File: src/rtl/seq_detect_pkg.sv
// Shared constants for the serial pattern detector: default widths and the
// configuration loaded while rst is held.
package seq_detect_pkg;

    localparam int           PAT_W_DEF   = 8;
    localparam int           CNT_W_DEF   = 16;
    localparam logic [31:0]  RST_PAT     = 32'h0;
    localparam int           RST_LEN     = 0;
    localparam logic         RST_OVERLAP = 1'b1;

endpackage

File: src/rtl/seq_match_cnt.sv
// Saturating match counter with synchronous clear; clear beats a coincident
// increment. Updates on the same edge as the match, so it tracks z with no lag.
module seq_match_cnt #(
    parameter int W = seq_detect_pkg::CNT_W_DEF
) (
    input  logic         clk,
    input  logic         rst,
    input  logic         inc,
    input  logic         clr,
    output logic [W-1:0] cnt
);

    always_ff @(posedge clk or posedge rst) begin
        if (rst) begin
            cnt <= '0;
        end else if (clr) begin
            cnt <= '0;
        end else if (inc && (cnt != {W{1'b1}})) begin
            cnt <= cnt + W'(1);
        end
    end

endmodule

File: src/rtl/seq_detect_param.sv
// Serial pattern detector with runtime pattern/length/overlap; z pulses one cycle
// after the completing bit, no backpressure (x_valid gates input). Counter built only with SEQ_DETECT_CNT_EN.
module seq_detect_param
    import seq_detect_pkg::*;
#(
    parameter int PAT_W = PAT_W_DEF,
    parameter int CNT_W = CNT_W_DEF
) (
    input  logic                       clk,
    input  logic                       rst,
    input  logic                       x,
    input  logic                       x_valid,
    input  logic                       cfg_load,
    input  logic [PAT_W-1:0]           pat,
    input  logic [$clog2(PAT_W+1)-1:0] pat_len,
    input  logic                       overlap,
    input  logic                       cnt_clr,
    output logic                       z,
    output logic [CNT_W-1:0]           match_cnt
);

    localparam int LW = $clog2(PAT_W + 1);

    logic [PAT_W-1:0] history;
    logic [PAT_W-1:0] pat_q;
    logic [LW-1:0]    len_q;
    logic             ovl_q;
    logic [LW-1:0]    fill;

    logic [PAT_W-1:0] hist_next;
    logic [PAT_W-1:0] len_mask;
    logic [LW-1:0]    fill_next;
    logic [LW-1:0]    len_in;
    logic             match;

    always_comb begin
        hist_next = {history[PAT_W-2:0], x};
        fill_next = (fill == LW'(PAT_W)) ? fill : fill + LW'(1);
        len_in    = (pat_len > LW'(PAT_W)) ? LW'(PAT_W) : pat_len;
        len_mask  = '0;
        for (int i = 0; i < PAT_W; i++) begin
            len_mask[i] = (LW'(i) < len_q);
        end
        // len_q == 0 leaves the mask empty, so the explicit check is what disables detection
        match = x_valid && !cfg_load && (len_q != '0) && (fill_next >= len_q)
                && (((hist_next ^ pat_q) & len_mask) == '0);
    end

    always_ff @(posedge clk or posedge rst) begin
        if (rst) begin
            history <= '0;
            fill    <= '0;
            pat_q   <= RST_PAT[PAT_W-1:0];
            len_q   <= LW'(RST_LEN);
            ovl_q   <= RST_OVERLAP;
            z       <= 1'b0;
        end else if (cfg_load) begin
            history <= '0;
            fill    <= '0;
            pat_q   <= pat;
            len_q   <= len_in;
            ovl_q   <= overlap;
            z       <= 1'b0;
        end else if (x_valid) begin
            history <= hist_next;
            fill    <= (match && !ovl_q) ? '0 : fill_next;
            z       <= match;
        end else begin
            z       <= 1'b0;
        end
    end

`ifdef SEQ_DETECT_CNT_EN
    seq_match_cnt #(.W(CNT_W)) u_cnt (
        .clk (clk),
        .rst (rst),
        .inc (match),
        .clr (cnt_clr),
        .cnt (match_cnt)
    );
`else
    logic unused_cnt_clr;
    assign unused_cnt_clr = cnt_clr;
    assign match_cnt      = '0;
`endif

endmodule

File: config.mk
export PLATFORM = asap7
export DESIGN_NAME = seq_detect_param
export DESIGN_NICKNAME = d
export VERILOG_FILES = /design/src/rtl/seq_detect_pkg.sv /design/src/rtl/seq_match_cnt.sv /design/src/rtl/seq_detect_param.sv
export SDC_FILE = /design/constraint.sdc
export NUM_CORES = 1
export LEC_CHECK = 0
export ABC_AREA = 1
export BUFFER_PORTS_ARGS = -buffer_cell BUFx2_ASAP7_75t_R
export CAP_MARGIN = 10
export CORE_ASPECT_RATIO = 2
export CORE_MARGIN = 1
export CORE_UTILIZATION = 55
export CORNER = BC
export DETAILED_ROUTE_END_ITERATION = 10
export PLACE_DENSITY = 0.81
export RECOVER_POWER = 50
export SETUP_SLACK_MARGIN = 2.0
export SKIP_LAST_GASP = 1
export SLEW_MARGIN = 10
export SYNTH_ARGS = -nofsm -noshare
export SYNTH_HDL_FRONTEND = slang
export SYNTH_SLANG_ARGS = --single-unit
File: constraint.sdc
# times in ps, capacitances in fF
create_clock -name clk -period 260 [get_ports clk]
set_input_delay 13 -clock clk [delete_from_list [all_inputs] [get_ports clk]]
set_output_delay 13 -clock clk [all_outputs]
set_load 10 [all_outputs]
# Yosys cells after proc, flatten, opt, wreduce, memory -nomap -nowiden

Cells that the tools add are included.

Add/subtract/negate cells: 1
Magnitude comparators: 10
Eq/ne operators: 1
Mux-type cells: 9
Bitwise operators: 2
Reductions and logical operators: 10

Operators by type and width:

| cell                  | number |
|---|---|
| $mux W4               | 5 |
| $lt A3 B4 Y1 const A  | 4 |
| $mux W7               | 2 |
| $and A8 B8 Y8         | 1 |
| $logic_not A8 Y1      | 1 |
| $lt A1 B4 Y1 const A  | 2 |
| $lt A2 B4 Y1 const A  | 2 |
| $xor A8 B8 Y8         | 1 |
| $logic_and A1 B1 Y1   | 5 |
| $add A4 B1 Y4 const B | 1 |
| $eq A4 B4 Y1 const B  | 1 |
| $ge A4 B4 Y1          | 1 |
| $gt A4 B4 Y1 const B  | 1 |
| $reduce_bool A4 Y1    | 1 |
| $logic_not A1 Y1      | 2 |
| $mux W1               | 2 |
| $reduce_bool A2 Y1    | 1 |

Flip-flop bits (word level): 25
Output and inout bits: 17

# Depth between registers and ports, before layout

Gate-level depths: netlist (run 1).

Word-level depth: 9
Depth in mapped cells: 9
Depth with buffers taken out: 9

# Least setup slack after synthesis (run 1)

Ideal clock, no wire load.

Path type: reg-to-reg
From: register fill[2]
To: register fill[0]
Library setup time: 15.2 ps
Data arrival time: 164.8 ps
Data required time: 244.8 ps
Slack: 80.0 ps
Stages on the path, launching flop included: 7
Path buffers: 0
Period minus slack after synthesis: 180.0 ps
Path through: DFFASRHQNx1 -> NOR3x2 -> XOR2x2 -> NOR2x1 -> OAI21x1 -> NOR3x2 -> OAI21x1

Longest elaborated chain between the ends: 9
Elaborated cells on any way between the ends: 10

RTL lines:

| item                                                 | line                   | RTL |
|---|---|---|
| from (decl)                                          | seq_detect_param.sv:28 | `logic [LW-1:0] fill;` |
| from (signal assigned)                               | seq_detect_param.sv:66 | `fill <= (match && !ovl_q) ? '0 : fill_next;` |
| $add A4 B1 Y4 / $eq A4 B4 Y1 (equally long branches) | seq_detect_param.sv:38 | `fill_next = (fill == LW'(PAT_W)) ? fill : fill + LW'(1);` |
| $mux W4 *                                            | seq_detect_param.sv:38 |  |
| $ge A4 B4 Y1                                         | seq_detect_param.sv:45 | `match = x_valid && !cfg_load && (len_q != '0) && (fill_next >= len_q)` |
| $logic_and A1 B1 Y1                                  | seq_detect_param.sv:45 |  |
| $logic_and A1 B1 Y1                                  | seq_detect_param.sv:46 | `&& (((hist_next ^ pat_q) & len_mask) == '0);` |
| $logic_and A1 B1 Y1                                  | seq_detect_param.sv:66 |  |
| $mux W4 *                                            | seq_detect_param.sv:66 |  |
| $mux W4 *                                            | seq_detect_param.sv:64 | `end else if (x_valid) begin` |
| $mux W4 *                                            | seq_detect_param.sv:57 | `end else if (cfg_load) begin` |

Mark *: on every way between the ends. The rest lies on a longest branch, timed or not. The select of a mux whose other input is x is not followed.
A chain may end at the register's enable or synchronous reset.

# Final worst setup path (run 1)

From: register len_q[2]
To: register fill[1]

Longest elaborated chain between the ends: 8
Elaborated cells on any way between the ends: 19

RTL lines:

| item                                                           | line                                           | RTL |
|---|---|---|
| from (decl)                                                    | seq_detect_param.sv:26                         | `logic [LW-1:0] len_q;` |
| from (signal assigned)                                         | seq_detect_param.sv:54                         | `len_q <= LW'(RST_LEN);` |
| from (signal assigned)                                         | seq_detect_param.sv:61                         | `len_q <= len_in;` |
| $lt A1 B4 Y1, or another cell as far along                     | seq_detect_param.sv:42                         | `len_mask[i] = (LW'(i) < len_q);` |
| $and A8 B8 Y8 / $logic_and A1 B1 Y1 (equally long branches)    | seq_detect_param.sv:46, seq_detect_param.sv:45 |  |
| $logic_not A8 Y1 / $logic_and A1 B1 Y1 (equally long branches) | seq_detect_param.sv:46, seq_detect_param.sv:45 |  |
| $logic_and A1 B1 Y1 *                                          | seq_detect_param.sv:46                         |  |
| $logic_and A1 B1 Y1 *                                          | seq_detect_param.sv:66                         |  |
| $mux W4 *                                                      | seq_detect_param.sv:66                         |  |
| $mux W4 *                                                      | seq_detect_param.sv:64                         |  |
| $mux W4 *                                                      | seq_detect_param.sv:57                         |  |

Marks and branches as above.

==> results of run 1 <==
cell type report:
type / instances / share of cell area
Tie cell: 41 / 0.06244
Timing Repair Buffer: 51 / 0.1299
Inverter: 22 / 0.03553
Multi-Input combinational cell: 92 / 0.3650
Sequential cell: 25 / 0.3299
Tap cell: 66 / 0.06701
Clock buffer: 4 / 0.01015
kinds of logic (layout without fill, tap and decap cells):
family	after synthesis	after routing
buf+inv	42	77
flops	25	25
other cells	2	41
xor+xnor	11	11
simple gates	42	42
compound gates	39	39
power breakdown:
group          internal [mW]  switching (mW)  total, mW
logic                 0.0375          0.0620     0.0995
clock network         0.0207          0.0434     0.0641
registers              0.107          0.0109      0.118
total                  0.166           0.116      0.282
Yosys cell counts:
master,number
DFFASRHQNx1,25
NOR2x1,22
BUFx2,20
INVx1,20
NAND2x1,15
OAI21x1,15
AO22x1,10
AO21x1,9
XOR2x2,7
AOI21x1,3
XNOR2x2,3
NAND2x2,2
NOR3x2,2
AOI22x1,1
INVx2,1
INVx4,1
NOR2x2,1
OA21x2,1
TIEHIx1,1
TIELOx1,1
XOR2x1,1
sequential cells by signal, indices dropped and copies added, names as in the netlist:
register and cells:
history 7, fill 4, ovl_q 1, len_q 4, pat_q 8, z 1
cells in the final DEF (no fill, tap or decap):
master	n
AO21x1	9
AO22x1	10
AOI21x1	3
AOI22x1	1
BUFx2	54
BUFx3	1
DFFASRHQNx1	25
INVx1	20
INVx2	1
INVx4	1
NAND2x1	15
NAND2x2	2
NOR2x1	22
NOR2x2	1
NOR3x2	2
OA21x2	1
OAI21x1	15
TIEHIx1	25
TIELOx1	16
XNOR2x2	3
XOR2x1	1
XOR2x2	7
per-stage QoR:
stage | std cells | util | worst slack [ps] | hold WS, ps
6_report | 301 | 0.7192 | 65.31 | 2.657
5_1_grt | 301 | 0.7192 | 59.35 | 2.302
4_1_cts | 301 | 0.7196 | 65.91 | 2.165
3_5_place_dp | 266 | 0.6557 | 70.53 | 26.89
3_3_place_gp | 266 | 0.6557 | 71.42 | 26.51
2_1_floorplan | 200 | - | 80.01 | 14.95
worst max path at each step:
| stage | to | slack, ps | cells past startpoint |
|---|---|---|---|
| 2_1_floorplan | fill[0] | 80 | 6 |
| 3_3_place_gp | fill[3] | 71 | 6 |
| 3_5_place_dp | fill[1] | 71 | 9 |
| 4_1_cts | fill[1] | 66 | 9 |
| 5_1_grt | fill[3] | 59 | 9 |
| 6_report | fill[1] | 65 | 9 |
worst max-delay path: cells and delay by family, from the launching register on:
kind	cells	cell delay, ps
flops	1	65
simple gates	7	96
compound gates	2	19
metal layers:
| layer | track usage | vias to the layer above |
|---|---|---|
| M2 | 0.1121 | 778 |
| M4 | 0.01352 | 34 |
| M7 | 0 | - |
| M3 | 0.1722 | 68 |
| M6 | 0 | 0 |
| M1 | - | 593 |
| M5 | 0.03084 | 0 |
timing repair:
item                                   CTS  global route
hold buffers                            31             0
endpoints found under the hold margin   38             0
setup buffers                            0             0
==> summary.md, run 1 <==
| Metric | Value |
|---|---|
| Die H | `11.05 µm` |
| Gr ovfl total | `0` |
| HPWL Detailed | `299.6 µm` |
| Placed cell areas | `26.19 µm²` |
| FF-to-FF path depth | `9` |
| CP Max Fanout | `4` |
| Fin Setup TNS | `0 ps` |
| Measured slew at the worst slew-check pin | `80.90 ps` |
| Initial Util | `0.5641` |
| Fill cells | `218` |
| Area leader, netlist | `DFFASRHQNx1` |
| Max Slew Vio Count | `0` |
| Vias per inst | `4.894` |
| DRC viols | `0` |
| CTS tree | `built` |
| Post-Syn Area per Cell | `0.1399 µm²` |
| Crit start category | `flip-flop` |
| XOR/XNOR share of the synthesized area | `0.07896` |
| Routed WL | `386 µm` |
| IO Pins | `36` |
| Leak pwr | `11.99 nW` |
| Peak Freq | `5136 MHz` |
| Largest family of logic cells by synthesized area | `compound AO/OA/AOI/OAI gates` |
| M2 WL | `107 µm` |
| Sequential fraction of the synthesis area | `0.4207` |
| Post-synth top area share | `0.4207` |
| Worst Setup End Kind | `flip-flop` |
| CP max stage cell | `DFFASRHQNx1` |
| Die X | `6.525 µm` |
| Synth Cell Area | `22.53 µm²` |
| Synth unique cells | `21` |
| Hold Startpoint | `pat_len[3]` |
| FF+latch area | `9.477 µm²` |
| Largest net degree at the start of global routing | `26` |
| WL M4 | `18 µm` |
| 1st-pass router iterations | `3` |
| Longest Clk Path Bufs | `2` |
| Clock Latency Late Sink | `36 ps` |
| Area grow syn2layout | `27.51%` |
| Layout cell share with drive strength beyond 1 | `0.3106` |
| WL per Instance | `1.282 µm` |
| Number of global-route vias before repair | `1577` |
| Number of synthesized register bits | `25` |
| Num CTS Buffers | `3` |
| GRT Overall Usage | `0.06918` |
| Post-synthesis adder-cell area fraction | `0` |
| Final setup viols | `0` |
| RSZ-0062 raised after global routing | `no` |
| Worst slew margin | `0.7472` |
| Top Metal Used | `M5` |
| Synth Instances | `161` |
| Hold crit path type | `input pin to flip-flop` |
| Complex-gate fraction of the synthesized area | `0.1974` |
| Worst R2R Setup Slack | `65 ps` |
| Largest cells by area after synthesis | `DFFASRHQNx1 42%, NOR2x1 8.5%, OAI21x1 7.8%` |
| Core footprint | `39.93 µm²` |
| Status | `finished, final reports clean` |
| # H-tree levels | `1` |
| WP data required | `284 ps` |
| Pwr dens | `9811 mW/mm²` |
| # rows | `33` |
| CTS Sinks | `25` |
| GP Congestion | `0.5269` |
| Post-route cell area | `28.72 µm²` |
| R2r endpoint | `fill[1]` |
| Tot Pwr | `281.8 µW` |
| Clock Skew | `3.151 ps` |
| Crit path time final | `194.7 ps` |
| Final worst path period share | `0.7488` |
| Worst Setup SP | `len_q[2]` |
| Synth Warn # | `1` |
| Crit-path cells | `NAND2x2 -> NOR2x2 -> NOR2x1 -> NOR2x1 -> OAI21x1 -> NOR2x1 -> NAND2x2 -> NOR3x2 -> OAI21x1` |
| Detail Route Antenna Nets | `0` |
| Multi-input logic area | `10.48 µm²` |
| Post-CTS Resized | `0` |
| Worst-path clk slew | `30 ps` |
| Diode count | `0` |
| Max-cap viol count | `0` |
| Critical Path AT | `218 ps` |
| Simple-gate area share of the yosys netlist | `0.1890` |
| Worst stage delay on the critical path | `65 ps` |
| First-pass GRT wire length | `645 µm` |
| Die footprint | `72.10 µm²` |
| Nets | `255` |
| 1st-iter DRT viols | `2` |
| DR vias | `1473` |
| Hold Violations, Final | `0` |
| Port Buffers | `18` |
| M3 wire len | `228 µm` |
| Max IR drop VDD | `3127 µV` |
| Most used cell, CP | `NOR2x1` |
| Kind of critical path | `flip-flop to flip-flop` |
| Hold EP | `len_q[3]` |
| Hold Path Depth | `4` |
| Critical R2R Launch | `len_q[2]` |
| Clk root buf | `BUFx2` |
(Power assumes the default switching activity.)
==> run 2: changes to the inputs <==
--- a/config.mk
+++ b/config.mk
@@ -5,15 +5,15 @@
 export SDC_FILE = /design/constraint.sdc
 export NUM_CORES = 1
 export LEC_CHECK = 0
-export ABC_AREA = 1
+export ABC_AREA = 0
 export BUFFER_PORTS_ARGS = -buffer_cell BUFx2_ASAP7_75t_R
 export CAP_MARGIN = 10
 export CORE_ASPECT_RATIO = 2
 export CORE_MARGIN = 1
-export CORE_UTILIZATION = 55
+export CORE_UTILIZATION = 50
 export CORNER = BC
 export DETAILED_ROUTE_END_ITERATION = 10
-export PLACE_DENSITY = 0.81
+export PLACE_DENSITY = 0.78
 export RECOVER_POWER = 50
 export SETUP_SLACK_MARGIN = 2.0
 export SKIP_LAST_GASP = 1
==> constraint.sdc (replaced) <==
# times in ps, capacitances in fF
create_clock -name clk -period 165 [get_ports clk]
set_input_delay 8.25 -clock clk [delete_from_list [all_inputs] [get_ports clk]]
set_output_delay 8.25 -clock clk [all_outputs]
set_load 10 [all_outputs]
==> summary.md, run 2 <==
| Metric | Value |
|---|---|
| Multi-input logic area | `10.22 µm² (was 10.48 µm²)` |
| Largest cells by area after synthesis | `DFFASRHQNx1 42%, NAND2x1 7.4%, BUFx2 6.5% (was DFFASRHQNx1 42%, NOR2x1 8.5%, OAI21x1 7.8%)` |
| Die X | `6.732 µm (was 6.525 µm)` |
| 1st-pass router iterations | `2 (was 3)` |
| Nets | `285 (was 255)` |
| Fin cells | `333 (was 301)` |
| Clk root buf | `BUFx2 (unchanged)` |
| First-pass GRT wire length | `833 µm (was 645 µm)` |
| CTS tree | `built (unchanged)` |
| CP max stage cell | `DFFASRHQNx1 (unchanged)` |
| CP Buf/Inv Count | `0 (unchanged)` |
| DR vias | `1852 (was 1473)` |
| Top reg by flops | `pat_q (unchanged)` |
| # H-tree levels | `1 (unchanged)` |
| Number of synthesized register bits | `25 (unchanged)` |
| Most common cell after layout, fill and taps aside | `BUFx2 (unchanged)` |
| Synth unique cells | `31 (was 21)` |
| Num CTS Buffers | `3 (unchanged)` |
| Peak Freq | `4833 MHz (was 5136 MHz)` |
| Leak pwr | `16.26 nW (was 11.99 nW)` |
| Initial Util | `0.5193 (was 0.5641)` |
| Biggest regs | `pat_q x8, history x7 (unchanged)` |
| Core footprint | `43.13 µm² (was 39.93 µm²)` |
| CP Max Fanout | `7 (was 4)` |
| Detail Route Antenna Nets | `0 (unchanged)` |
| Measured slew at the worst slew-check pin | `70.55 ps (was 80.90 ps)` |
| Area grow syn2layout | `42.58% (was 27.51%)` |
| Most frequent cells after synthesis | `25 x DFFASRHQNx1, 20 x BUFx2, 19 x NAND2x1, 17 x INVx1, 11 x OA211x2 (was 25 x DFFASRHQNx1, 22 x NOR2x1, 20 x BUFx2, 20 x INVx1)` |
| Most used cell, CP | `OR5x1 (was NOR2x1)` |
| Clock Latency Late Sink | `38 ps (was 36 ps)` |
| RSZ-0062 raised after global routing | `yes (was no)` |
| Tot Pwr | `561.2 µW (was 281.8 µW)` |
| Max Slew Vio Count | `0 (unchanged)` |
| Routed WL | `499 µm (was 386 µm)` |
| Worst stage delay on the critical path | `61 ps (was 65 ps)` |
| Max reg flops | `8 (unchanged)` |
| Main flop type after synthesis | `DFFASRHQNx1 (unchanged)` |
| Sequential fraction of the synthesis area | `0.4232 (was 0.4207)` |
| Die footprint | `77.18 µm² (was 72.10 µm²)` |
| Hold crit path type | `input pin to flip-flop (unchanged)` |
| # rows | `34 (was 33)` |
| Most frequent cells in the layout | `57 x BUFx2, 33 x BUFx3, 25 x DFFASRHQNx1, 25 x TIEHIx1, 18 x NAND2x1 (was 54 x BUFx2, 25 x DFFASRHQNx1, 25 x TIEHIx1)` |
| Layout cell share with drive strength beyond 1 | `0.5057 (was 0.3106)` |
| Max-cap viol count | `0 (unchanged)` |
| Die H | `11.46 µm (was 11.05 µm)` |
| CTS Sinks | `25 (unchanged)` |
| Dpl cells | `289 (was 266)` |
| Worst slew margin | `0.7795 (was 0.7472)` |
| Crit path time final | `206.9 ps (was 194.7 ps)` |
| FF+latch area | `9.477 µm² (unchanged)` |
| Synth Instances | `156 (was 161)` |
| Port Buffers | `18 (unchanged)` |
| Largest net degree at the start of global routing | `29 (was 26)` |
| Diode count | `0 (unchanged)` |
| Max IR drop VDD | `5621 µV (was 3127 µV)` |
| Longest Clk Path Bufs | `2 (unchanged)` |
| Final setup viols | `5 (was 0)` |
| Area leader, netlist | `DFFASRHQNx1 (unchanged)` |
| WP data required | `200 ps (was 284 ps)` |
| Worst-path clk slew | `32 ps (was 30 ps)` |
| GP Congestion | `0.5338 (was 0.5269)` |
| Final worst path period share | `1.254 (was 0.7488)` |
| Crit-path leading delay family | `simple AND/OR/NAND/NOR gates (unchanged)` |
| Kind of critical path | `flip-flop to flip-flop (unchanged)` |
| Worst Setup End Kind | `flip-flop (unchanged)` |
| Clock Skew | `3.669 ps (was 3.151 ps)` |
| Share of synthesized registers carrying an async set or reset | `1.000 (unchanged)` |
| Post-synth top area share | `0.4232 (was 0.4207)` |
| Crit-path cells | `OA211x2 -> OAI22x1 -> OR5x1 -> OR5x1 -> AO222x2 (was NAND2x2 -> NOR2x2 -> NOR2x1 -> NOR2x1 -> OAI21x1 -> NOR2x1 -> NAND2x2 -> NOR3x2 -> OAI21x1)` |
| Failing checks | `setup timing` |
| Most frequent cell after synthesis | `DFFASRHQNx1 (unchanged)` |
| GRT Overall Usage | `0.08391 (was 0.06918)` |
| Gr ovfl total | `0 (unchanged)` |
| Pwr dens | `17570 mW/mm² (was 9811 mW/mm²)` |
| Fill cells | `237 (was 218)` |
| Setup ws final | `-41.93 ps (was 65.31 ps)` |
| HPWL Detailed | `364.8 µm (was 299.6 µm)` |
| Hold Violations, Final | `0 (unchanged)` |
| DRC viols | `0 (unchanged)` |
| Number of global-route vias before repair | `1845 (was 1577)` |
| Synth Cell Area | `22.40 µm² (was 22.53 µm²)` |
| Synth Warn # | `1 (unchanged)` |
| WL per Instance | `1.498 µm (was 1.282 µm)` |
| 1st-iter DRT viols | `12 (was 2)` |
| Critical Path AT | `242 ps (was 218 ps)` |
| Status | `finished with violations (was finished, final reports clean)` |
| Crit start category | `flip-flop (unchanged)` |
| IO Pins | `36 (unchanged)` |
| Post-Syn Area per Cell | `0.1436 µm² (was 0.1399 µm²)` |
| Vias per inst | `5.562 (was 4.894)` |
## run 2: changes by cell type in the layout (fill, tap and decap cells not counted), sizes merged, moves of 5 or more
cell	change
BUF	+39
OA21	+9
AO22	-7
NOR2	-19
XOR2	-5
AO21	-8
OAI21	-15
OA211	+11
INV	-5
## run 2: final timing paths
path	startpoint	endpoint	slack, ps	cells past startpoint
setup / recovery	len_q[3]	fill[2]	-42	5
hold reg to reg	ovl_q	ovl_q	49	2
max in group asynchronous	rst	ovl_q	110	5
setup reg to reg	len_q[3]	fill[2]	-42	5
hold / removal	cfg_load	fill[0]	2	3
min in group asynchronous	rst	z	2	5
## run 2: layout make-up
cell class	count	area share
Multi-Input combinational cell	88	0.3201
Tap cell	68	0.06210
Inverter	17	0.02329
Clock buffer	4	0.01416
Timing Repair Buffer	90	0.2274
Tie cell	41	0.05616
Sequential cell	25	0.2968
## run 2: per-layer routing
metal | wire (µm) | vias up | global-route usage
M6 | 0 | 0 | 0
M1 | - | 691 | -
M3 | 296 | 116 | 0.1932
M7 | 0 | - | 0
M5 | 37 | 0 | 0.04191
M4 | 27 | 38 | 0.01706
M2 | 138 | 1007 | 0.1484
## run 2: logic make-up after synthesis
group	count (synthesis)	synth area share
xor+xnor	9	0.06445
compound gates	41	0.2292
simple gates	38	0.1602
other cells	2	0.003906
buf+inv	41	0.1191
flops	25	0.4232
## run 2: what timing repair did
item,4_1_cts,5_1_grt
gates resized for setup,1,0
pin swaps,4,4
setup endpoints to repair,5,5
setup buffers,5,0
hold buffers,34,1
hold endpoints to repair,19,1
cloned,0,0
## run 2: worst reg2reg max path: cells and delay by family, from the launching register on
kind | cells | stage delay, ps
AND/OR/NAND/NOR | 2 | 73
AO/OA/AOI/OAI | 3 | 69
flip-flops | 1 | 61
## run 2: report_power, final
group          switching, mW  total [mW]  internal, mW
Sequential            0.0166       0.204         0.188
Clock                 0.0717       0.138        0.0663
Combinational          0.112       0.219         0.108
## run 2: per-stage QoR
step	hold slack [ps]	setup slack [ps]	utilization	setup TNS [ps]	instance area, µm²
after floorplan	10.79	-35.39	-	-147.4	24.10
after global placement	17.14	-27.89	0.6582	-112.4	28.39
after detailed placement	17.14	-33.47	0.6582	-139.7	28.39
after CTS	0.5537	-37.26	0.7390	-161.2	31.87
after global routing	0.3090	-44.68	0.7404	-194.0	31.93
final	1.524	-41.93	0.7404	-181.8	31.93
==> run 3: changes to the inputs <==
--- a/config.mk
+++ b/config.mk
@@ -5,7 +5,7 @@
 export SDC_FILE = /design/constraint.sdc
 export NUM_CORES = 1
 export LEC_CHECK = 0
-export ABC_AREA = 0
+export ABC_AREA = 1
 export BUFFER_PORTS_ARGS = -buffer_cell BUFx2_ASAP7_75t_R
 export CAP_MARGIN = 10
 export CORE_ASPECT_RATIO = 2
==> summary.md, run 3 (synthesis results as in run 1) <==
| Metric | Value |
|---|---|
| Worst-path clk slew | `30 ps (was 32 ps)` |
| Worst Setup End Kind | `flip-flop (unchanged)` |
| WP data required | `190 ps (was 200 ps)` |
| GRT Overall Usage | `0.07532 (was 0.08391)` |
| Top reg by flops | `pat_q (unchanged)` |
| HPWL Detailed | `353.4 µm (was 364.8 µm)` |
| Detail Route Antenna Nets | `0 (unchanged)` |
| Nets | `279 (was 285)` |
| 1st-pass router iterations | `3 (was 2)` |
| Die footprint | `77.53 µm² (was 77.18 µm²)` |
| Status | `finished with violations (unchanged)` |
| Routed WL | `434 µm (was 499 µm)` |
| Core footprint | `43.13 µm² (unchanged)` |
| WL per Instance | `1.327 µm (was 1.498 µm)` |
| Leak pwr | `14.13 nW (was 16.26 nW)` |
| RSZ-0062 raised after global routing | `yes (unchanged)` |
| Sequential share of power | `0.393 (was 0.364)` |
| Hold Violations, Final | `0 (unchanged)` |
| Peak Freq | `5448 MHz (was 4833 MHz)` |
| Die X | `6.746 µm (was 6.732 µm)` |
| First-pass GRT wire length | `743 µm (was 833 µm)` |
| Number of global-route vias before repair | `1734 (was 1845)` |
| GP Congestion | `0.5299 (was 0.5338)` |
| Worst slew margin | `0.7465 (was 0.7795)` |
| Most common cell after layout, fill and taps aside | `BUFx2 (unchanged)` |
| P_int | `278.9 µW (was 361.4 µW)` |
| Clk root buf | `BUFx2 (unchanged)` |
| Max Slew Vio Count | `0 (unchanged)` |
| Measured slew at the worst slew-check pin | `81.11 ps (was 70.55 ps)` |
| CTS Sinks | `25 (unchanged)` |
| Hold Startpoint | `pat[0] (was cfg_load)` |
| Worst hold slack | `4.011 ps (was 1.524 ps)` |
| Failing checks | `setup timing (unchanged)` |
| Worst Setup SP | `fill[0] (was len_q[3])` |
| Pwr dens | `15140 mW/mm² (was 17570 mW/mm²)` |
| Pre-CTS setup slack | `-18.30 ps (was -33.47 ps)` |
| Post-route cell area | `30.87 µm² (was 31.93 µm²)` |
| Critical R2R Launch | `fill[0] (was len_q[3])` |
| Max-cap viol count | `0 (unchanged)` |
| Dpl cells | `290 (was 289)` |
| Post-CTS Resized | `0 (was 1)` |
| Port Buffers | `18 (unchanged)` |
| Setup ws final | `-18.55 ps (was -41.93 ps)` |
| IO Pins | `36 (unchanged)` |
| # rows | `34 (unchanged)` |
| CP Max Fanout | `4 (was 7)` |
| Vias per inst | `4.807 (was 5.562)` |
| Critical Path AT | `209 ps (was 242 ps)` |
| Kind of critical path | `flip-flop to flip-flop (unchanged)` |
| Switching share of power | `0.4030 (was 0.3560)` |
| Fin cells | `327 (was 333)` |
| Most frequent cells in the layout | `55 x BUFx2, 25 x DFFASRHQNx1, 25 x TIEHIx1 (was 57 x BUFx2, 33 x BUFx3, 25 x DFFASRHQNx1, 25 x TIEHIx1, 18 x NAND2x1)` |
| Final worst path period share | `1.112 (was 1.254)` |
| Placed cell areas | `28.17 µm² (was 28.39 µm²)` |
| Longest Clk Path Bufs | `2 (unchanged)` |
| Max reg flops | `8 (unchanged)` |
| DR vias | `1572 (was 1852)` |
| Final setup viols | `5 (unchanged)` |
| Die H | `11.49 µm (was 11.46 µm)` |
| P_sw | `188.3 µW (was 199.8 µW)` |
| Gr ovfl total | `0 (unchanged)` |
| Layout cell share with drive strength beyond 1 | `0.3745 (was 0.5057)` |
| CTS tree | `built (unchanged)` |
| Crit path time final | `183.6 ps (was 206.9 ps)` |
| Tot Pwr | `467.3 µW (was 561.2 µW)` |
| Initial Util | `0.5223 (was 0.5193)` |
| Clock Power Share | `0.214 (was 0.246)` |
| Fin Setup TNS | `-87.83 ps (was -181.8 ps)` |
| Biggest regs | `pat_q x8, history x7 (unchanged)` |
| Crit start category | `flip-flop (unchanged)` |
| Num CTS Buffers | `3 (unchanged)` |
| Comb pwr share | `0.393 (was 0.390)` |
| Diode count | `0 (unchanged)` |
| Hold crit path type | `input pin to flip-flop (unchanged)` |
| Area grow syn2layout | `37.02% (was 42.58%)` |
| # H-tree levels | `1 (unchanged)` |
| Max IR drop VDD | `5135 µV (was 5621 µV)` |
| Largest net degree at the start of global routing | `26 (was 29)` |
| Clock Latency Late Sink | `37 ps (was 38 ps)` |
| Clock Skew | `3.670 ps (was 3.669 ps)` |
| 1st-iter DRT viols | `8 (was 12)` |
| DRC viols | `0 (unchanged)` |
| Final core area utilization | `0.7157 (was 0.7404)` |
run 3: final timing paths:
check                              to  slack (ps)  cells past startpoint
setup / recovery              fill[1]         -19                      6
hold / removal               pat_q[0]           4                      4
setup reg to reg              fill[1]         -19                      6
hold reg to reg            history[3]          52                      2
max in group asynchronous       ovl_q         122                      4
min in group asynchronous    pat_q[1]           5                      4
run 3: layout make-up:
type	count	area, µm²
clock buffers	4	0.2916
fillers	239	12.26
inverters	22	1.021
multi-input cells	92	10.48
flip-flops and latches	25	9.477
well taps	68	1.983
tie cells	41	1.793
repair buffers	75	5.817
run 3: power groups by stage:
stage	Clock, mW	Sequential (mW)	Combinational, mW
global placement	0	0.189	0.161
CTS	0.0999	0.184	0.181
floorplan	0	0.189	0.132
finish	0.100	0.184	0.184
global route	0.107	0.185	0.191
detailed placement	0	0.189	0.164
run 3: critical path, cell delays in order, from the launching register on:
cell and delay (ps):
DFFASRHQNx1 61, NOR3x2 24, XOR2x2 31, NOR2x1 9
OAI21x1 16, NOR3x2 20, OAI21x1 11
run 3: timing repair:
| action | in CTS | in global routing |
|---|---|---|
| setup buffers | 0 | 1 |
| pin swaps | 2 | 2 |
| hold buffers | 32 | 0 |
| hold endpoints to repair | 39 | 0 |
| setup endpoints to repair | 5 | 5 |
run 3: metal layers:
layer  vias to the layer above  GRT usage  wire length (µm)
M1                         641          -                 -
M2                         837     0.1314               125
M3                          57     0.1801               261
M4                          37    0.01364                13
M5                           0    0.03268                33
M6                           0          0                 0
M7                           -          0                 0
